The PDK used here is ASAP7 with modified .lib files: the timing, capacitance and power values were changed, while the .lef, .gds and wire RC files are unchanged. All results below are for the modified .lib, and differ from what the original PDK gives.

### config.mk
export PLATFORM = asap7
export DESIGN_NAME = recon_sum_p
export DESIGN_NICKNAME = d
export VERILOG_FILES = /design/src/rtl/recon_sum_p.sv
export SDC_FILE = /design/constraint.sdc
export NUM_CORES = 1
export LEC_CHECK = 0
export BUFFER_PORTS_ARGS = -buffer_cell BUFx4_ASAP7_75t_R
export CAP_MARGIN = 20
export CORE_ASPECT_RATIO = 1.2
export CORE_MARGIN = 2.5
export CORE_UTILIZATION = 45
export CORNER = TC
export CTS_BUF_LIST = BUFx4_ASAP7_75t_R
export DETAILED_ROUTE_END_ITERATION = 16
export GPL_ROUTABILITY_DRIVEN = 0
export PLACE_DENSITY = 0.76
export SYNTH_ARGS = -nofsm -noshare
export SYNTH_HDL_FRONTEND = slang
export SYNTH_SLANG_ARGS = --single-unit
export TC_NLDM_LIB_FILES = /design/modified/asap7sc7p5t_AO_RVT_TT_nldm_211120.lib /design/modified/asap7sc7p5t_INVBUF_RVT_TT_nldm_220122.lib /design/modified/asap7sc7p5t_OA_RVT_TT_nldm_211120.lib /design/modified/asap7sc7p5t_SIMPLE_RVT_TT_nldm_211120.lib /design/modified/asap7sc7p5t_SEQ_RVT_TT_nldm_220123.lib
### constraint.sdc
# times in ps, capacitances in fF
create_clock -name clk -period 1069 [get_ports clk]
set_input_delay 213.8 -clock clk [delete_from_list [all_inputs] [get_ports clk]]
set_output_delay 213.8 -clock clk [all_outputs]
set_load 0.5 [all_outputs]
### src/rtl/recon_sum_p.sv
// recon_sum_p: reconstruction adder for one 4x4 block.
// Adds a signed residual to the intra, inter (L0) or bi-predictive (L0/L1
// average) prediction, clips to [0, 2^BIT_DEPTH-1] and registers the 16
// reconstructed samples. LANES samples are produced per enabled cycle, so a
// block takes 16/LANES beats, followed by a one-cycle write request.
//
// Ports:
//   clk                 rising-edge clock
//   rst_n               asynchronous reset, active HIGH (1 = reset)
//   ena                 clock enable; 0 freezes all state and outputs
//   start               begin a block (accepted in IDLE only)
//   mb_pred_mode        macroblock prediction mode, latched at start
//   bipred              average L0/L1 prediction, latched at start
//   residual            16 x (BIT_DEPTH+1) two's complement residuals
//   intra_pred          16 x BIT_DEPTH intra prediction samples
//   inter_pred_l0/l1    16 x BIT_DEPTH inter prediction samples
//   sum                 registered reconstruction, sample k at [k*W +: W]
//   sum_right_colum     samples 3,7,11,15 (sample 3 in LSBs)
//   sum_bottom_row      samples 12..15 (sample 12 in LSBs)
//   write_to_ram_start  one-cycle request to the RAM writer
//   write_to_ram_valid  RAM writer done
//   valid               block reconstructed and written
//   busy                block in progress
module recon_sum_p #(
   parameter int unsigned BIT_DEPTH = 8,
   parameter int unsigned LANES     = 4
) (
   input  logic                           clk,
   input  logic                           rst_n,
   input  logic                           ena,
   input  logic                           start,
   input  logic [3:0]                     mb_pred_mode,
   input  logic                           bipred,
   input  logic [16*(BIT_DEPTH+1)-1:0]    residual,
   input  logic [16*BIT_DEPTH-1:0]        intra_pred,
   input  logic [16*BIT_DEPTH-1:0]        inter_pred_l0,
   input  logic [16*BIT_DEPTH-1:0]        inter_pred_l1,
   output logic [16*BIT_DEPTH-1:0]        sum,
   output logic [4*BIT_DEPTH-1:0]         sum_right_colum,
   output logic [4*BIT_DEPTH-1:0]         sum_bottom_row,
   output logic                           write_to_ram_start,
   input  logic                           write_to_ram_valid,
   output logic                           valid,
   output logic                           busy
);

   localparam int unsigned W  = BIT_DEPTH;
   localparam int unsigned RW = BIT_DEPTH + 1;
   localparam int unsigned SW = BIT_DEPTH + 2;
   localparam int unsigned N  = 16 / LANES;
   localparam int unsigned CW = (N > 1) ? $clog2(N) : 1;

   // Mode codes mirror the mb_pred_mode_* values of defines.v.
   localparam logic [3:0] MB_PRED_MODE_PRED_L0 = 4'd0;
   localparam logic [3:0] MB_PRED_MODE_P_REF0  = 4'd3;
   localparam logic [3:0] MB_PRED_MODE_P_SKIP  = 4'd4;

   localparam logic [1:0] IDLE  = 2'd0;
   localparam logic [1:0] SUM   = 2'd1;
   localparam logic [1:0] WRITE = 2'd2;

   logic [1:0]      state, state_nxt;
   logic [CW-1:0]   cnt, cnt_nxt;
   logic [3:0]      mode_q, mode_nxt;
   logic            bipred_q, bipred_nxt;
   logic [16*W-1:0] sum_nxt;
   logic            wrs_nxt;
   logic            valid_nxt;
   logic            busy_nxt;

   logic            use_inter;
   logic            skip;
   logic            last_beat;

   logic [RW-1:0]   lane_res   [LANES];
   logic [W-1:0]    lane_intra [LANES];
   logic [W-1:0]    lane_l0    [LANES];
   logic [W-1:0]    lane_l1    [LANES];
   logic [W-1:0]    lane_sum   [LANES];

   // Add a residual to a prediction and clip to the sample range. The sum
   // fits W+2 bits: sign bit set means negative, bit W set means overflow.
   function automatic logic [W-1:0] clip_add(input logic [RW-1:0] res,
                                              input logic [W-1:0]  pred);
      logic [SW-1:0] s;
      s = {res[RW-1], res} + {2'b00, pred};
      if (s[SW-1])
         clip_add = '0;
      else if (s[W])
         clip_add = '1;
      else
         clip_add = s[W-1:0];
   endfunction

   // Rounded L0/L1 average; the W+1 bit sum cannot overflow.
   function automatic logic [W-1:0] bi_avg(input logic [W-1:0] a,
                                            input logic [W-1:0] b);
      logic [RW-1:0] t;
      t = {1'b0, a} + {1'b0, b} + RW'(1);
      bi_avg = t[W:1];
   endfunction

   assign use_inter = (mode_q == MB_PRED_MODE_PRED_L0) ||
                      (mode_q == MB_PRED_MODE_P_REF0)  ||
                      (mode_q == MB_PRED_MODE_P_SKIP);
   assign skip      = (mode_q == MB_PRED_MODE_P_SKIP);
   assign last_beat = (cnt == CW'(N - 1));

   // Route the samples of the current beat onto the lane datapath.
   always_comb begin : p_lane_mux
      for (int l = 0; l < int'(LANES); l++) begin
         lane_res[l]   = '0;
         lane_intra[l] = '0;
         lane_l0[l]    = '0;
         lane_l1[l]    = '0;
         for (int c = 0; c < int'(N); c++) begin
            if (cnt == CW'(c)) begin
               lane_res[l]   = residual[(c*int'(LANES)+l)*int'(RW) +: RW];
               lane_intra[l] = intra_pred[(c*int'(LANES)+l)*int'(W) +: W];
               lane_l0[l]    = inter_pred_l0[(c*int'(LANES)+l)*int'(W) +: W];
               lane_l1[l]    = inter_pred_l1[(c*int'(LANES)+l)*int'(W) +: W];
            end
         end
      end
   end

   // Per-lane prediction select and clipped add.
   always_comb begin : p_lane_calc
      for (int l = 0; l < int'(LANES); l++) begin
         logic [W-1:0]  pred;
         logic [RW-1:0] res;
         if (use_inter)
            pred = bipred_q ? bi_avg(lane_l0[l], lane_l1[l]) : lane_l0[l];
         else
            pred = lane_intra[l];
         res = skip ? '0 : lane_res[l];
         lane_sum[l] = clip_add(res, pred);
      end
   end

   // Next-state and next-output logic.
   always_comb begin : p_next
      state_nxt  = state;
      cnt_nxt    = cnt;
      mode_nxt   = mode_q;
      bipred_nxt = bipred_q;
      sum_nxt    = sum;
      wrs_nxt    = write_to_ram_start;
      valid_nxt  = valid;
      case (state)
         IDLE: begin
            if (start) begin
               mode_nxt   = mb_pred_mode;
               bipred_nxt = bipred;
               cnt_nxt    = '0;
               valid_nxt  = 1'b0;
               state_nxt  = SUM;
            end
         end
         SUM: begin
            for (int k = 0; k < 16; k++) begin
               if (cnt == CW'(k / int'(LANES)))
                  sum_nxt[k*int'(W) +: W] = lane_sum[k % int'(LANES)];
            end
            if (last_beat) begin
               wrs_nxt   = 1'b1;
               state_nxt = WRITE;
            end else begin
               cnt_nxt = cnt + CW'(1);
            end
         end
         WRITE: begin
            // The request cycle itself never sees the writer's answer.
            if (write_to_ram_start) begin
               wrs_nxt = 1'b0;
            end else if (write_to_ram_valid) begin
               valid_nxt = 1'b1;
               state_nxt = IDLE;
            end
         end
         default: begin
            state_nxt = IDLE;
         end
      endcase
      busy_nxt = (state_nxt != IDLE);
   end

   // State and output registers; ena low holds everything.
   always_ff @(posedge clk or posedge rst_n) begin : p_regs
      if (rst_n) begin
         state              <= IDLE;
         cnt                <= '0;
         mode_q             <= '0;
         bipred_q           <= 1'b0;
         sum                <= '0;
         write_to_ram_start <= 1'b0;
         valid              <= 1'b0;
         busy               <= 1'b0;
      end else if (ena) begin
         state              <= state_nxt;
         cnt                <= cnt_nxt;
         mode_q             <= mode_nxt;
         bipred_q           <= bipred_nxt;
         sum                <= sum_nxt;
         write_to_ram_start <= wrs_nxt;
         valid              <= valid_nxt;
         busy               <= busy_nxt;
      end
   end

   // Neighbour outputs are plain taps of the registered block.
   assign sum_right_colum = {sum[15*W +: W], sum[11*W +: W], sum[7*W +: W], sum[3*W +: W]};
   assign sum_bottom_row  = {sum[15*W +: W], sum[14*W +: W], sum[13*W +: W], sum[12*W +: W]};

endmodule

### asap7_excerpts/config.mk
# Excerpt of asap7/config.mk
# The design's config.mk overrides what is set with ?=.
export DONT_USE_CELLS          = *x1p*_ASAP7* *xp*_ASAP7*
export DONT_USE_CELLS          += SDF* ICG*
export PLACE_DENSITY ?= 0.60
export MIN_ROUTING_LAYER       ?= M2
export MIN_CLK_ROUTING_LAYER   ?= M4
export MAX_ROUTING_LAYER       ?= M7
### asap7_excerpts/tech.lef
# Excerpt of asap7/lef/asap7_tech_1x_201209.lef
LAYER M2
  TYPE ROUTING ;
  DIRECTION HORIZONTAL ;
  WIDTH 0.018 ;
  PITCH 0.045 0.036 ;
END M2
LAYER M3
  TYPE ROUTING ;
  DIRECTION VERTICAL ;
  PITCH 0.036 ;
  WIDTH 0.018 ;
END M3
LAYER M4
  TYPE ROUTING ;
  DIRECTION HORIZONTAL ;
  PITCH 0.048 ;
  WIDTH 0.024 ;
END M4
LAYER M5
  TYPE ROUTING ;
  DIRECTION VERTICAL ;
  PITCH 0.048 ;
  WIDTH 0.024 ;
END M5
LAYER M6
  TYPE ROUTING ;
  DIRECTION HORIZONTAL ;
  PITCH 0.064 ;
  WIDTH 0.032 ;
END M6
LAYER M7
  TYPE ROUTING ;
  DIRECTION VERTICAL ;
  PITCH 0.064 ;
  WIDTH 0.032 ;
  TYPE ROUTING ;
  DIRECTION VERTICAL ;
END M7
# Excerpt of asap7/lef/asap7sc7p5t_28_R_1x_220121a.lef
SITE asap7sc7p5t
  CLASS CORE ;
  SIZE 0.054 BY 0.270 ;
END asap7sc7p5t
### asap7_excerpts/setRC.tcl
# Excerpt of asap7/setRC.tcl
# kohm/um and fF/um, for estimates until the routed wires are extracted.
set_layer_rc -layer M2 -resistance 4.62311E-02 -capacitance 1.84542E-01
set_layer_rc -layer M3 -resistance 3.63251E-02 -capacitance 1.53955E-01
set_layer_rc -layer M4 -resistance 2.03083E-02 -capacitance 1.89434E-01
set_layer_rc -layer M5 -resistance 1.93005E-02 -capacitance 1.71593E-01
set_layer_rc -layer M6 -resistance 1.18619E-02 -capacitance 1.76146E-01
set_layer_rc -layer M7 -resistance 1.25311E-02 -capacitance 1.47030E-01
set_wire_rc -signal -resistance 3.23151E-02 -capacitance 1.73323E-01
set_wire_rc -clock -resistance 5.13971E-02 -capacitance 1.44549E-01
### asap7_excerpts/modified/cells.lib
/* modified .lib: these are not the original PDK's values */
/* Excerpt of the modified library that the flow read. Cells: for some kinds of gate, the type with
   the most instances after synthesis (run 1). It also covers part of the worst setup path after
   synthesis (run 1). Some of that path's arcs have their delay table, with only the index points
   near the path's slews and loads. Of an arc's conditions, only those that set its delay on the
   path are kept. Further tables are examples, with their first few index points only. Units and
   nominal conditions, the same in each file, are given once. Everything else is left out. */
/* /design/modified/asap7sc7p5t_AO_RVT_TT_nldm_211120.lib (modified) */
library (asap7sc7p5t_AO_RVT_TT_nldm_211120) {
  delay_model : table_lookup;
  capacitive_load_unit (1,ff);
  leakage_power_unit : "1pW";
  time_unit : "1ps";
  voltage_unit : "1V";
  nom_voltage : 0.7;
  lu_table_template (delay_template_7x7_x1) {
    variable_1 : input_net_transition;
    variable_2 : total_output_net_capacitance;
  }
  cell (AO21x1_ASAP7_75t_R) {
    area : 0.08748;
    leakage_power () {
      value : 180.786;
    }
    pin (Y) {
      direction : output;
      function : "(A1 * A2) + (B)";
      max_capacitance : 46.08;
    }
    pin (A1) {
      direction : input;
      capacitance : 0.711712;
    }
    pin (A2) {
      direction : input;
      capacitance : 0.729626;
    }
    pin (B) {
      direction : input;
      capacitance : 0.730543;
    }
  }
  cell (AOI211x1_ASAP7_75t_R) {
    area : 0.17496;
    pin (Y) {
      direction : output;
      function : "(!A1 * !B * !C) + (!A2 * !B * !C)";
      max_capacitance : 46.08;
      timing () {
        related_pin : "A1";
        timing_sense : negative_unate;
        timing_type : combinational;
        cell_rise (delay_template_7x7_x1) {
          index_1 ("10, 20, 40");
          index_2 ("5.76, 11.52");
          values ( \
            "56.0691, 98.6369", \
            "58.9317, 101.522", \
            "64.1952, 106.753" \
          );
        }
      }
    }
    pin (A1) {
      direction : input;
      capacitance : 1.05133;
    }
    pin (A2) {
      direction : input;
      capacitance : 1.15847;
    }
    pin (B) {
      direction : input;
      capacitance : 1.12726;
    }
    pin (C) {
      direction : input;
      capacitance : 1.23416;
    }
  }
}
/* /design/modified/asap7sc7p5t_INVBUF_RVT_TT_nldm_220122.lib (modified) */
library (asap7sc7p5t_INVBUF_RVT_TT_nldm_211120) {
  lu_table_template (delay_template_7x7_x1) {
    variable_1 : input_net_transition;
    variable_2 : total_output_net_capacitance;
  }
  cell (BUFx2_ASAP7_75t_R) {
    area : 0.0729;
    leakage_power () {
      value : 218.282;
    }
    pin (Y) {
      direction : output;
      function : "A";
      max_capacitance : 92.16;
    }
    pin (A) {
      direction : input;
      capacitance : 0.683877;
    }
  }
  cell (BUFx3_ASAP7_75t_R) {
    area : 0.08748;
    pin (Y) {
      direction : output;
      function : "A";
      max_capacitance : 92.16;
      timing () {
        related_pin : "A";
        timing_sense : positive_unate;
        timing_type : combinational;
        cell_rise (delay_template_7x7_x1) {
          index_1 ("20, 40");
          index_2 ("2.88, 5.76, 11.52");
          values ( \
            "16.3948, 19.4119, 25.0281", \
            "20.2097, 23.2772, 28.9642" \
          );
        }
      }
    }
    pin (A) {
      direction : input;
      capacitance : 0.805875;
    }
  }
  cell (INVx1_ASAP7_75t_R) {
    area : 0.04374;
    leakage_power () {
      value : 72.6455;
    }
    pin (Y) {
      direction : output;
      function : "!A";
      max_capacitance : 46.08;
      timing () {
        related_pin : "A";
        timing_sense : negative_unate;
        timing_type : combinational;
        cell_fall (delay_template_7x7_x1) {
          index_1 ("40, 80");
          index_2 ("2.88, 5.76");
          values ( \
            "22.3707, 31.8946", \
            "30.2089, 42.8997" \
          );
        }
      }
    }
    pin (A) {
      direction : input;
      capacitance : 0.787309;
    }
  }
}
/* /design/modified/asap7sc7p5t_OA_RVT_TT_nldm_211120.lib (modified) */
library (asap7sc7p5t_OA_RVT_TT_nldm_211120) {
  lu_table_template (delay_template_7x7_x1) {
    variable_1 : input_net_transition;
    variable_2 : total_output_net_capacitance;
  }
  power_lut_template (power_template_7x7_x1) {
    variable_1 : input_transition_time;
    variable_2 : total_output_net_capacitance;
  }
  cell (OA211x2_ASAP7_75t_R) {
    area : 0.11664;
    leakage_power () {
      value : 182.213;
    }
    pin (Y) {
      direction : output;
      function : "(A1 * B * C) + (A2 * B * C)";
      max_capacitance : 92.16;
      internal_power () {
        related_pin : "C";
        when : "(!A1 * A2 * B)";
        rise_power (power_template_7x7_x1) {
          index_1 ("5, 10");
          index_2 ("1.44, 2.88, 5.76");
          values ( \
            "0.255431, 0.263822, 0.274541", \
            "0.252756, 0.261335, 0.272791" \
          );
        }
      }
    }
    pin (A1) {
      direction : input;
      capacitance : 0.693091;
    }
    pin (A2) {
      direction : input;
      capacitance : 0.734009;
    }
    pin (B) {
      direction : input;
      capacitance : 0.559213;
    }
    pin (C) {
      direction : input;
      capacitance : 0.574325;
    }
  }
  cell (OAI22x1_ASAP7_75t_R) {
    area : 0.1458;
    pin (Y) {
      direction : output;
      function : "(!A1 * !A2) + (!B1 * !B2)";
      max_capacitance : 46.08;
      timing () {
        related_pin : "B2";
        timing_sense : negative_unate;
        timing_type : combinational;
        when : "(A1 * A2 * !B1)";
        cell_rise (delay_template_7x7_x1) {
          index_1 ("80, 160");
          index_2 ("0.72, 1.44, 2.88");
          values ( \
            "22.3724, 26.1212, 32.7272", \
            "29.6354, 34.8007, 43.4302" \
          );
        }
      }
    }
    pin (A1) {
      direction : input;
      capacitance : 1.51978;
    }
    pin (A2) {
      direction : input;
      capacitance : 1.71564;
    }
    pin (B1) {
      direction : input;
      capacitance : 1.38982;
    }
    pin (B2) {
      direction : input;
      capacitance : 1.59294;
    }
  }
}
/* /design/modified/asap7sc7p5t_SIMPLE_RVT_TT_nldm_211120.lib (modified) */
library (asap7sc7p5t_SIMPLE_RVT_TT_nldm_211120) {
  lu_table_template (delay_template_7x7_x1) {
    variable_1 : input_net_transition;
    variable_2 : total_output_net_capacitance;
  }
  power_lut_template (power_template_7x7_x1) {
    variable_1 : input_transition_time;
    variable_2 : total_output_net_capacitance;
  }
  cell (AND2x2_ASAP7_75t_R) {
    area : 0.08748;
    leakage_power () {
      value : 344.508;
    }
    pin (Y) {
      direction : output;
      function : "(A * B)";
      max_capacitance : 92.16;
      timing () {
        related_pin : "A";
        timing_sense : positive_unate;
        timing_type : combinational;
        cell_rise (delay_template_7x7_x1) {
          index_1 ("5, 10");
          index_2 ("1.44, 2.88, 5.76");
          values ( \
            "15.1086, 17.8946, 22.7351", \
            "16.0504, 18.828, 23.6871" \
          );
        }
      }
      internal_power () {
        related_pin : "B";
        rise_power (power_template_7x7_x1) {
          index_1 ("5, 10");
          index_2 ("1.44, 2.88, 5.76");
          values ( \
            "0.239883, 0.250743, 0.261863", \
            "0.23525, 0.24599, 0.257365" \
          );
        }
      }
    }
    pin (A) {
      direction : input;
      capacitance : 0.662157;
    }
    pin (B) {
      direction : input;
      capacitance : 0.721061;
    }
  }
  cell (FAx1_ASAP7_75t_R) {
    area : 0.20412;
    pin (CON) {
      direction : output;
      function : "(!A * !B) + (!A * !CI) + (!B * !CI)";
      max_capacitance : 46.08;
      timing () {
        related_pin : "B";
        timing_sense : negative_unate;
        timing_type : combinational;
        when : "(!A * CI)";
        cell_rise (delay_template_7x7_x1) {
          index_1 ("20, 40, 80");
          index_2 ("1.44, 2.88");
          values ( \
            "34.164, 46.7342", \
            "41.1278, 53.6997", \
            "53.6645, 68.3866" \
          );
        }
      }
    }
    pin (SN) {
      direction : output;
      function : "(A * B * !CI) + (A * !B * CI) + (!A * B * CI) + (!A * !B * !CI)";
      max_capacitance : 46.08;
    }
    pin (A) {
      direction : input;
      capacitance : 2.48467;
    }
    pin (B) {
      direction : input;
      capacitance : 2.71553;
    }
    pin (CI) {
      direction : input;
      capacitance : 2.03247;
    }
  }
  cell (MAJx2_ASAP7_75t_R) {
    area : 0.13122;
    leakage_power () {
      value : 375.584;
    }
    pin (Y) {
      direction : output;
      function : "(A * B) + (A * C) + (B * C)";
      max_capacitance : 92.16;
    }
    pin (A) {
      direction : input;
      capacitance : 0.81276;
    }
    pin (B) {
      direction : input;
      capacitance : 1.53369;
    }
    pin (C) {
      direction : input;
      capacitance : 1.30425;
    }
  }
  cell (NAND2x1_ASAP7_75t_R) {
    area : 0.08748;
    leakage_power () {
      value : 141.415;
    }
    pin (Y) {
      direction : output;
      function : "(!A) + (!B)";
      max_capacitance : 46.08;
      timing () {
        related_pin : "A";
        timing_sense : negative_unate;
        timing_type : combinational;
        cell_fall (delay_template_7x7_x1) {
          index_1 ("10, 20, 40, 80");
          index_2 ("0.72, 1.44");
          values ( \
            "7.84297, 9.73713", \
            "9.46666, 11.6954", \
            "11.7679, 14.5151", \
            "14.4938, 18.2565" \
          );
        }
      }
    }
    pin (A) {
      direction : input;
      capacitance : 1.16842;
    }
    pin (B) {
      direction : input;
      capacitance : 1.16859;
    }
  }
  cell (NOR2x1_ASAP7_75t_R) {
    area : 0.08748;
    leakage_power () {
      value : 174.794;
    }
    pin (Y) {
      direction : output;
      function : "(!A * !B)";
      max_capacitance : 46.08;
      timing () {
        related_pin : "B";
        timing_sense : negative_unate;
        timing_type : combinational;
        cell_fall (delay_template_7x7_x1) {
          index_1 ("80, 160");
          index_2 ("2.88, 5.76, 11.52, 23.04");
          values ( \
            "42.1253, 58.4431, 83.66, 128.453", \
            "56.75, 79.3086, 112.918, 163.157" \
          );
        }
      }
    }
    pin (A) {
      direction : input;
      capacitance : 1.24169;
    }
    pin (B) {
      direction : input;
      capacitance : 1.2613;
    }
  }
  cell (OR3x1_ASAP7_75t_R) {
    area : 0.08748;
    leakage_power () {
      value : 207.452;
    }
    pin (Y) {
      direction : output;
      function : "(A) + (B) + (C)";
      max_capacitance : 46.08;
      timing () {
        related_pin : "C";
        timing_sense : positive_unate;
        timing_type : combinational;
        cell_fall (delay_template_7x7_x1) {
          index_1 ("5, 10, 20");
          index_2 ("1.44, 2.88");
          values ( \
            "35.6353, 42.3493", \
            "36.918, 43.6417", \
            "39.2724, 45.9683" \
          );
        }
      }
    }
    pin (A) {
      direction : input;
      capacitance : 0.603339;
    }
    pin (B) {
      direction : input;
      capacitance : 0.564123;
    }
    pin (C) {
      direction : input;
      capacitance : 0.564415;
    }
  }
  cell (TIEHIx1_ASAP7_75t_R) {
    area : 0.04374;
    leakage_power () {
      value : 1.26264;
    }
    pin (H) {
      direction : output;
      function : "1";
    }
  }
  cell (XNOR2x2_ASAP7_75t_R) {
    area : 0.16038;
    leakage_power () {
      value : 350.075;
    }
    pin (Y) {
      direction : output;
      function : "(A * B) + (!A * !B)";
      max_capacitance : 92.16;
      timing () {
        related_pin : "A";
        timing_sense : positive_unate;
        timing_type : combinational;
        when : "B";
        cell_rise (delay_template_7x7_x1) {
          index_1 ("5, 10, 20");
          index_2 ("1.44, 2.88, 5.76");
          values ( \
            "20.1097, 23.5035, 29.3317", \
            "21.17, 24.5633, 30.3927", \
            "23.2345, 26.6166, 32.4243" \
          );
        }
      }
    }
    pin (A) {
      direction : input;
      capacitance : 1.10883;
    }
    pin (B) {
      direction : input;
      capacitance : 1.072;
    }
  }
}
/* /design/modified/asap7sc7p5t_SEQ_RVT_TT_nldm_220123.lib (modified) */
library (asap7sc7p5t_SEQ_RVT_TT_nldm_220123) {
  lu_table_template (delay_template_7x7) {
    variable_1 : input_net_transition;
    variable_2 : total_output_net_capacitance;
  }
  power_lut_template (passive_power_template_7x1) {
    variable_1 : input_transition_time;
  }
  cell (DFFASRHQNx1_ASAP7_75t_R) {
    area : 0.37908;
    leakage_power () {
      value : 643.478;
    }
    pin (QN) {
      direction : output;
      function : "IQN";
      max_capacitance : 46.08;
      timing () {
        related_pin : "CLK";
        timing_sense : non_unate;
        timing_type : rising_edge;
        cell_rise (delay_template_7x7) {
          index_1 ("5, 10, 20");
          index_2 ("1.44, 2.88");
          values ( \
            "44.6134, 51.3513", \
            "45.9745, 52.717", \
            "48.639, 55.3742" \
          );
        }
      }
    }
    pin (CLK) {
      direction : input;
      capacitance : 0.527705;
      internal_power () {
        when : "(!D * !RESETN * !SETN * !QN)";
        rise_power (passive_power_template_7x1) {
          index_1 ("5, 10");
          values ( \
            "0.403191, 0.398803" \
          );
        }
      }
    }
    pin (D) {
      direction : input;
      capacitance : 0.640314;
    }
    pin (RESETN) {
      direction : input;
      capacitance : 0.843361;
    }
    pin (SETN) {
      direction : input;
      capacitance : 1.23057;
    }
    ff (IQN,IQNN) {
      clear : "!SETN";
      clocked_on : "CLK";
      next_state : "!D";
      preset : "!RESETN";
    }
  }
}
The following results are with the modified .lib, not the original.
==> The excerpt's cells in the synthesized netlist (run 1) <==
{ "synth_cells_by_type": {"columns": ["cell", "count", "area_um2"], "rows": [
  ["INVx1", 311, 13.603],
  ["AND2x2", 221, 19.333],
  ["BUFx2", 200, 14.580],
  ["AO21x1", 197, 17.234],
  ["NAND2x1", 192, 16.796],
  ["OA211x2", 172, 20.062],
  ["DFFASRHQNx1", 140, 53.071],
  ["OR3x1", 70, 6.124],
  ["NOR2x1", 56, 4.899],
  ["XNOR2x2", 42, 6.736],
  ["OAI22x1", 39, 5.686],
  ["AOI211x1", 27, 4.724],
  ["MAJx2", 20, 2.624],
  ["FAx1", 19, 3.878],
  ["BUFx3", 12, 1.050],
  ["TIEHIx1", 1, 0.044],
  ["types not in the excerpt (28)", 436, 59.107],
  ["all cells", 2155, 249.551]
]} }

==> Worst setup path after synthesis (run 1), arc by arc <==
OpenSTA, ideal clock, no wires.
{ "synth_path_start": {"path_kind": "reg2reg", "launch_clk_at_ps": 0.0} }
{ "synth_arcs": {"columns": ["cell", "arc", "edges", "input_slew_ps", "fanout", "output_load_fF", "cell_delay_ps", "t_out_ps"], "rows": [
  ["DFFASRHQNx1", "CLK to QN", "rise to rise", 0.0, 2, 2.32, 47.4, 47.4],
  ["BUFx3", "A to Y", "rise to rise", 27.1, 10, 6.85, 21.8, 69.2],
  ["BUFx2", "A to Y", "rise to rise", 17.6, 10, 6.93, 23.8, 93.1],
  ["BUFx4f", "A to Y", "rise to rise", 24.5, 10, 8.52, 20.7, 113.8],
  ["BUFx2", "A to Y", "rise to rise", 16.5, 10, 7.92, 25.0, 138.8],
  ["BUFx3", "A to Y", "rise to rise", 27.5, 10, 8.86, 23.9, 162.7],
  ["BUFx3", "A to Y", "rise to rise", 21.7, 10, 8.68, 22.6, 185.3],
  ["BUFx3", "A to Y", "rise to rise", 21.2, 10, 8.68, 22.5, 207.8],
  ["BUFx3", "A to Y", "rise to rise", 21.2, 10, 9.25, 23.1, 230.9],
  ["BUFx2", "A to Y", "rise to rise", 22.4, 10, 9.57, 28.7, 259.5],
  ["BUFx2", "A to Y", "rise to rise", 32.7, 10, 9.75, 31.0, 290.5],
  ["BUFx2", "A to Y", "rise to rise", 33.4, 10, 7.75, 28.3, 318.8],
  ["[... 5 more ...]", null, null, null, null, null, null, null],
  ["NAND2x1", "A to Y", "rise to fall", 39.3, 1, 0.55, 11.0, 469.1],
  ["OA211x2", "B to Y", "fall to fall", 9.7, 1, 0.56, 26.4, 495.5],
  ["OR3x1", "C to Y", "fall to fall", 9.7, 1, 2.72, 42.8, 538.3],
  ["FAx1", "B to CON", "fall to rise", 28.3, 1, 2.48, 46.1, 584.5],
  ["FAx1", "A to CON", "rise to fall", 69.6, 3, 3.79, 52.7, 637.2],
  ["FAx1", "A to CON", "fall to rise", 72.1, 1, 0.79, 39.3, 676.5],
  ["INVx1", "A to Y", "rise to fall", 50.0, 2, 3.30, 25.8, 702.3],
  ["MAJx2", "A to Y", "fall to fall", 29.7, 2, 1.34, 36.6, 738.9],
  ["AO221x1", "B2 to Y", "fall to fall", 13.5, 2, 1.78, 44.5, 783.3],
  ["AOI211x1", "A1 to Y", "fall to rise", 24.8, 8, 8.15, 77.9, 861.2],
  ["NOR2x1", "B to Y", "rise to fall", 143.2, 4, 6.28, 77.8, 939.0],
  ["OAI22x1", "B2 to Y", "fall to rise", 87.6, 1, 0.64, 22.6, 961.7]
]} }
{ "synth_path_end": {"arrival_ps": 961.7, "required_ps": 1048.2, "slack_ps": 86.5} }

The following results are with the modified .lib, not the original.
==> reports/metrics.yaml, run 1 <==
die:
  fp.coreArea_um2: 544.1
  io_pins: 733
  die_y_um: 30.80
  fp-row-count: 94
  die_area_um2: 816.0
  initial_utilization_pct: 45.87
  chipWidth_um: 26.50
critical_path:
  timing.rr.start: "cnt[1]$_DFFE_PP0P_"
  crit_chain: "INVx6, BUFx10, AO211x2, NAND2x1, AO221x1, NAND2x1, XNOR2x2, AO21x1, AO21x1, FAx1, FAx1, INVx1, MAJx2, OA21x2, AOI221x1, OA22x2, NOR2x1, AOI21x1, AO21x1"
  cp-start-kind: "flop"
  worst_r2r_path_depth: 19
  reg2reg_slack_ps: 159
  r2r_end: "sum[69]$_DFFE_PP0P_"
  slowest_delay_ps: 91
  cp-end-kind: "flop"
  crit_start: "cnt[1]$_DFFE_PP0P_"
  critPathArrivalTime_ps: 960
  endpoint: "sum[69]$_DFFE_PP0P_"
  cp.required_ps: 1119
  crit_type: "reg2reg"
  crit_fanout: 92
  cpMostUsedCell: "AO21x1"
  cp_slowest_cell: "AO211x2"
logic_synthesis:
  ys_seq_area_share_pct: 21.27
  yosysTopAreaCell: "DFFASRHQNx1"
  ys_warn_count: 1
  ys_seq_elements: 140
  synth-main-ff-cell: "DFFASRHQNx1"
  async_flop_share_pct: 100.0
  syn_avg_cell_area_um2: 0.1158
  syn_area_um2: 249.6
  yosysMostFrequentCell: "INVx1"
  synthTopCellsByArea: "DFFASRHQNx1 21%, OA211x2 8.0%, AND2x2 7.7%"
  syn_inst: 2155
  ys_types: 44
  synth_top_area_share_pct: 21.27
  synth_common_cells: "311 x INVx1, 221 x AND2x2, 200 x BUFx2, 197 x AO21x1, 192 x NAND2x1"
grt:
  grtUsageTotal_pct: 13.52
  grt_max_degree: 159
  grt_pass1_wl_mm: 13.49
  overflow: 0
  first_global_vias: 21050
cts:
  numCtsBuffers: 17
  root_buffer: "BUFx4"
  clkSinkCount: 140
  cts_tree: "built"
  clkTransAtPathRegs_ps: 20
  h-tree-depth: 4
  cts_resized: 0
  clock_latency_ps: 58
  hold_buffers: 0
  clockBufferDepth: 2
  postCtsSetupBuffers: 0
layout:
  seq_area_um2: 53.07
  multiInputGateArea_um2: 167.0
  areaGrowthSynthToFinish_pct: 30.60
  fill_cells: 2985
  drive_above_1_share_pct: 51.10
  antennaDiodeCount: 0
  nets: 3412
timing:
  clock_skew_ps: 4.787
  timing.fmax_ghz: 1.099
  worstMarginPinSlew_ps: 312.6
  period_needed_ps: 910.2
  slew_headroom_pct: 2.311
  setup_viol: 0
  drv_slew: 0
  fin_crit_sh_pct: 85.14
  setup_tns_ps: 0
  hold_viol: 0
  rsz0062_at_grt: "no"
detailed_routing:
  wl_mm: 9.625
  route.detailed.drc: 0
  vias: 22790
  wl_per_cell_um: 3.151
  wl_m4_mm: 1.765
  dr.pass1.iters: 4
  first_iter_violations: 571
  route.m3.wl_mm: 4.033
  m2_length_mm: 2.896
  viasPerCell: 7.459
  drtAntennaViolNets: 0
job:
  cap_viol_max_count: 0
min_path:
  hold_path.class: "reg2reg"
  holdPathStages: 1
place:
  numPortBuffers: 732
  dp_hpwl_mm: 8.302
status:
  outcome: "finished, final reports clean"
[cell families after synthesis]
group	after synthesis	synth area share, %
AO/OA/AOI/OAI	706	35.91
AND/OR/NAND/NOR	689	24.92
buffers and inverters	526	11.81
flip-flops	140	21.27
XOR/XNOR	54	3.470
adder cells (fa/ha/maj)	39	2.606
other	1	0.01753
[area by class of cell]
| class | count | area share [%] |
|---|---|---|
| well taps | 188 | 1.682 |
| inverters | 313 | 4.250 |
| clock buffers | 17 | 0.5324 |
| tie cells | 140 | 1.879 |
| multi-input cells | 1488 | 51.23 |
| flip-flops and latches | 140 | 16.28 |
| clock inverters | 14 | 0.3489 |
| repair buffers | 755 | 23.79 |
[worst min-delay path by stage]
stage	from	end	slack [ps]
2_1_floorplan	write_to_ram_start$_DFFE_PP0P_	write_to_ram_start$_DFFE_PP0P_	46
6_report	sum[91]$_DFFE_PP0P_	sum[91]$_DFFE_PP0P_	47
5_1_grt	sum[91]$_DFFE_PP0P_	sum[91]$_DFFE_PP0P_	48
3_5_place_dp	sum[38]$_DFFE_PP0P_	sum[38]$_DFFE_PP0P_	47
4_1_cts	sum[91]$_DFFE_PP0P_	sum[91]$_DFFE_PP0P_	47
3_3_place_gp	sum[36]$_DFFE_PP0P_	sum[36]$_DFFE_PP0P_	47
[critical path, delay by kind of cell (launching register included)]
family,cells,cell delay [ps]
buffers and inverters,3,116
adders and majority gates,3,131
AOI/OAI and AO/OA,9,383
and+or+nand+nor,3,92
DFF,1,76
xor gates and xnor gates,1,34
[flip-flops by register name, summed over array words and instances (netlist names)]
| register | flops |
|---|---|
| valid | 1 |
| write_to_ram_start | 1 |
| bipred_q | 1 |
| cnt | 2 |
| state | 2 |
| busy | 1 |
| sum | 128 |
| mode_q | 4 |
[through the flow]
stage                     hold WS, ps  setup WS, ps  utilization (%)  cell area [um^2]  std cells
after floorplan                 45.53         86.51                -             255.6       2294
after global placement          47.10         134.2            59.29             322.6       3023
after detailed placement        46.95         129.4            59.29             322.6       3023
after CTS                       46.64         156.1            59.82             325.5       3054
after global routing            47.65         107.3            59.90             325.9       3055
final                           46.71         158.8            59.90             325.9       3055
[per-layer routing]
metal  part of all wire [%]  track usage [%]
M2                       30            25.31
M3                       42            23.88
M4                       18            10.16
M5                      9.6            8.015
M6                    0.010                0
M7                        0                0
[cells in the final DEF, fill, tap and decap left out, types with 16 or more instances in the layout]
cell type    count
AND2x2         221
AND3x1          31
AND4x1          18
AO211x2         70
AO21x1         197
AO22x1          30
AOI211x1        27
AOI21x1         24
BUFx3           16
BUFx4          749
DFFASRHQNx1    140
FAx1            19
INVx1          311
MAJx2           20
NAND2x1        192
NOR2x1          56
OA211x2        172
OA21x2          50
OAI21x1         46
OAI22x1         39
OR2x2           63
OR3x1           70
TIEHIx1        140
XNOR2x2         42
Power of run 1 is left out: the tool's default activity adds up to more than one toggle a clock period on the data nets, which glitch-free logic cannot reach.
==> run 2: changes to the inputs <==
--- a/config.mk
+++ b/config.mk
@@ -11,7 +11,7 @@
 export CORE_MARGIN = 2.5
 export CORE_UTILIZATION = 45
 export CORNER = TC
-export CTS_BUF_LIST = BUFx4_ASAP7_75t_R
+export CTS_BUF_LIST = BUFx8_ASAP7_75t_R
 export DETAILED_ROUTE_END_ITERATION = 16
 export GPL_ROUTABILITY_DRIVEN = 0
 export PLACE_DENSITY = 0.76
The following results are with the modified .lib, not the original.
==> run 2 against run 1 <==
Against the previous run: non-clock buffer count is the same; cell count is the same; routed wire length is essentially flat; first-iteration DRC count shrank 1.2%; utilization grew 0.25 points; setup slack gained 3.1 ps; clock-buffer cell count grew 1.
==> reports/metrics.yaml, run 2 (same netlist as run 1, synthesis figures left out) <==
status:
  outcome: "finished, final reports clean"
layout:
  nets: 3412
  final_common_cell: "BUFx4"
  areaGrowthSynthToFinish_pct: 31.15
  drive_above_1_share_pct: 51.13
  layout_common_cells: "732 x BUFx4, 310 x INVx1, 221 x AND2x2"
  antennaDiodeCount: 0
  fill_cells: 2970
  regMostFlops: "sum"
  reg.largest.list: "sum (128), mode_q (4)"
  largest_register_ffs: 128
critical_path:
  crit_type: "reg2reg"
  cp-start-kind: "flop"
  slowest_delay_ps: 73
  cp_slowest_cell: "AO211x2"
  cpMostUsedCell: "AO21x1"
  cp-end-kind: "flop"
  crit_chain: "INVx4, BUFx6f, BUFx24, AO211x2, NAND2x1, AO221x1, NAND2x1, XNOR2x2, AO21x1, AO21x1, FAx1, FAx1, INVx1, MAJx2, OA21x2, AOI221x1, OA22x2, NOR2x1, AOI21x1, AO21x1"
  critPathBufInv: 4
  path_delay_family: "compound AO/OA/AOI/OAI gates"
  critPathArrivalTime_ps: 949
  crit_fanout: 73
  cp.required_ps: 1111
detailed_routing:
  route.detailed.drc: 0
  route.m3.wl_mm: 4.038
  dr.pass1.iters: 4
  wl_mm: 9.632
  wl_per_cell_um: 3.153
  drtAntennaViolNets: 0
  m2_length_mm: 2.909
  wl_m4_mm: 1.762
  first_iter_violations: 564
  vias: 22860
  viasPerCell: 7.482
place:
  numPortBuffers: 732
  dp_hpwl_mm: 8.302
  preCtsSetupSlack_ps: 129.4
grt:
  grt_pass1_wl_mm: 13.49
  grt_max_degree: 159
  overflow: 0
  grtUsageTotal_pct: 13.52
  first_global_vias: 21060
cts:
  h-tree-depth: 4
  cts_tree: "built"
  postCtsSetupBuffers: 0
  hold_buffers: 0
  clock_latency_ps: 49
  numCtsBuffers: 17
  clkSinkCount: 140
  cts_resized: 0
  root_buffer: "BUFx8"
  clockBufferDepth: 2
  clkTransAtPathRegs_ps: 13
timing:
  worst_slack_ps: 161.9
  timing.fmax_ghz: 1.102
  setup_viol: 0
  rsz0062_at_grt: "no"
  hold_viol: 0
  period_needed_ps: 907.1
  fin_crit_sh_pct: 84.85
  drv_slew: 0
  clock_skew_ps: 4.268
  slew_headroom_pct: 1.867
  worstMarginPinSlew_ps: 314.0
  setup_tns_ps: 0
die:
  io_pins: 733
  die_y_um: 30.80
  die_area_um2: 816.0
  fp-row-count: 94
  initial_utilization_pct: 45.87
  fp.coreArea_um2: 544.1
  chipWidth_um: 26.50
job:
  cap_viol_max_count: 0
min_path:
  hold_path.class: "reg2reg"
## run 2: cell type report
| cell class | count | area (um^2) | area share, % |
|---|---|---|---|
| Multi-Input combinational cell | 1488 | 167.0 | 51.02 |
| Timing Repair Buffer | 755 | 77.54 | 23.69 |
| Sequential cell | 140 | 53.07 | 16.22 |
| Inverter | 313 | 13.85 | 4.232 |
| Tie cell | 140 | 6.124 | 1.871 |
| Tap cell | 188 | 5.482 | 1.675 |
| Clock buffer | 18 | 3.149 | 0.9623 |
| Clock inverter | 13 | 1.094 | 0.3341 |
## run 2: final timing paths
check                                    startpoint                   end  slack (ps)  depth (start not counted)
worst max-delay path             cnt[0]$_DFFE_PP0P_   sum[69]$_DFFE_PP0P_         162                         20
worst min register to register  sum[36]$_DFFE_PP0P_   sum[36]$_DFFE_PP0P_          47                          1
min in group asynchronous                     rst_n  sum[114]$_DFFE_PP0P_         200                          2
max in group asynchronous                     rst_n   sum[53]$_DFFE_PP0P_         700                          3
worst min-delay path            sum[36]$_DFFE_PP0P_   sum[36]$_DFFE_PP0P_          47                          1
worst max register to register   cnt[0]$_DFFE_PP0P_   sum[69]$_DFFE_PP0P_         162                         20
## run 2: worst reg2reg max path, stage delays in order (launching register included)
cell         delay, ps
DFFASRHQNx1         61
INVx4               57
BUFx6f              37
BUFx24              39
AO211x2            114
NAND2x1             19
AO221x1             64
NAND2x1             24
XNOR2x2             34
AO21x1              30
AO21x1              39
FAx1                61
FAx1                38
INVx1               32
MAJx2               35
OA21x2              19
AOI221x1            20
OA22x2              31
NOR2x1              54
AOI21x1             49
AO21x1              43
## run 2: through the flow
step                instances  hold slack (ps)  area, um^2  utilization (%)
floorplan                2294            45.53       255.6                -
global placement         3023            47.10       322.6            59.29
detailed placement       3023            46.95       322.6            59.29
CTS                      3054            46.93       326.8            60.07
global route             3055            47.90       327.3            60.15
finish                   3055            46.90       327.3            60.15
## run 2: per-layer routing
metal  global-route usage (%)  vias up  share of wire (%)
M7                          0        -                  0
M6                          0        2                  0
M5                      7.900       12                9.6
M4                      10.28      421                 18
M3                      23.87     1877                 42
M2                      25.31    12030                 30
M1                          -     8515                  -
Power of run 2 is left out for the same reason.
==> run 3: changes to the inputs <==
==> constraint.sdc (replaced) <==
# times in ps, capacitances in fF
create_clock -name clk -period 928 [get_ports clk]
set_input_delay 185.6 -clock clk [delete_from_list [all_inputs] [get_ports clk]]
set_output_delay 185.6 -clock clk [all_outputs]
set_load 0.5 [all_outputs]
The following results are with the modified .lib, not the original.
==> run 3 against run 2 <==
Against the previous run: the run now ends with slew limit unresolved; first-iteration DRC count grew 4.8%; routed wire length shrank 1.0%; die area is the same; via count grew 0.28%; non-clock buffer count grew 2; sequential share of layout area is essentially flat; hold slack gained 0.43 ps; global-route usage shrank 0.13 points; sequential cell count is the same; setup slack lost 110 ps; maximum frequency grew 3.4%; clock skew grew 0.54 ps; critical endpoint is now sum[86]$_DFFE_PP0P_.
==> reports/metrics.yaml, run 3 (same netlist as run 1, synthesis figures left out) <==
min_path:
  hold_path.class: "reg2reg"
  hp-start: "write_to_ram_start$_DFFE_PP0P_"
grt:
  grtUsageTotal_pct: 13.39
  grtUsagem2_pct: 24.69
  grt_max_degree: 142
  overflow: 0
  grt_use_m3_pct: 24.11
  grt_pass1_wl_mm: 13.38
  use_m4_pct: 9.940
  first_global_vias: 21100
  grt_busiest_layer: "M2"
critical_path:
  cp-end-kind: "flop"
  r2r_end: "sum[86]$_DFFE_PP0P_"
  cp.required_ps: 961
  crit_chain: "BUFx6f, INVx6, AO211x2, AO22x2, FAx1, OA211x2, AO21x1, OR2x2, FAx1, FAx1, FAx1, INVx1, MAJx2, AOI21x1, AO221x2, AO21x1, AO21x1, OA21x2"
  crit_start: "cnt[1]$_DFFE_PP0P_"
  critPathArrivalTime_ps: 910
  endpoint: "sum[86]$_DFFE_PP0P_"
  cp_slowest_cell: "AO211x2"
  reg2reg_slack_ps: 51
  path_depth: 18
  slowest_delay_ps: 70
  crit_type: "reg2reg"
  cp-start-kind: "flop"
  critPathBufInv: 3
  crit_fanout: 46
  cpMostUsedCell: "FAx1"
  path_delay_family: "compound AO/OA/AOI/OAI gates"
  worst_r2r_path_depth: 18
  timing.rr.start: "cnt[1]$_DFFE_PP0P_"
timing:
  setup_tns_ps: 0
  rsz0062_at_grt: "no"
  slew_headroom_pct: -14.48
  hold_viol: 0
  period_needed_ps: 877.0
  fin_crit_sh_pct: 94.50
  timing.fmax_ghz: 1.140
  setup_viol: 0
  drv_slew: 52
  clock_skew_ps: 4.810
  worstMarginPinSlew_ps: 366.4
cts:
  clkSinkCount: 140
  h-tree-depth: 4
  cts_resized: 0
  clock_latency_ps: 49
  root_buffer: "BUFx8"
  cts_tree: "built"
  hold_buffers: 0
  clockBufferDepth: 2
  postCtsSetupBuffers: 0
  numCtsBuffers: 17
  clkTransAtPathRegs_ps: 13
detailed_routing:
  route.detailed.drc: 0
  vias: 22920
  drtAntennaViolNets: 0
  dr.pass1.iters: 5
  wl_per_cell_um: 3.117
  first_iter_violations: 591
  viasPerCell: 7.496
  wl_mm: 9.531
die:
  die_y_um: 30.80
  chipWidth_um: 26.50
  die_area_um2: 816.0
  initial_utilization_pct: 45.87
  fp.coreArea_um2: 544.1
  io_pins: 733
  fp-row-count: 94
place:
  placed_cell_area_um2: 322.8
  numPortBuffers: 732
  dp_hpwl_mm: 8.289
layout:
  reg.largest.list: "sum (128), mode_q (4)"
  areaGrowthSynthToFinish_pct: 31.26
  regMostFlops: "sum"
  finish.utilization_pct: 60.20
  drive_above_1_share_pct: 51.15
  final_common_cell: "BUFx4"
  layout_common_cells: "732 x BUFx4, 311 x INVx1, 221 x AND2x2"
  largest_register_ffs: 128
  antennaDiodeCount: 0
  nets: 3414
  fill_cells: 2944
  final_area_um2: 327.6
status:
  violations: "slew limit"
  outcome: "finished with violations"
job:
  cap_viol_max_count: 0
run 3: how the worst min path moves through the flow:
stage	to	slack, ps	cells after the start
finish	write_to_ram_start$_DFFE_PP0P_	47	1
floorplan	write_to_ram_start$_DFFE_PP0P_	46	1
global placement	sum[102]$_DFFE_PP0P_	47	1
CTS	sum[102]$_DFFE_PP0P_	47	1
detailed placement	sum[6]$_DFFE_PP0P_	47	1
global route	sum[36]$_DFFE_PP0P_	48	1
run 3: area by class of cell:
class	count	area (um^2)	share of cell area, %
well taps	188	5.482	1.674
clock inverters	13	1.035	0.3160
multi-input cells	1488	167.0	50.97
clock buffers	19	3.324	1.015
repair buffers	757	77.71	23.72
flip-flops and latches	140	53.07	16.20
tie cells	140	6.124	1.869
inverters	313	13.85	4.228
run 3: stage by stage:
step	setup slack, ps	hold WS (ps)	instances
global route	19.29	48.16	3058
floorplan	2.860	45.53	2294
CTS	58.02	47.12	3057
detailed placement	15.97	46.74	3025
finish	51.00	47.33	3058
global placement	23.74	47.11	3025
run 3: routing by layer:
metal / up-vias / wire length [um]
M1: 8520 / -
M2: 12070 / 2828
M3: 1884 / 4066
M4: 442 / 1719
M5: 4 / 917
M6: 0 / 0
M7: - / 0
Power of run 3 is left out for the same reason.
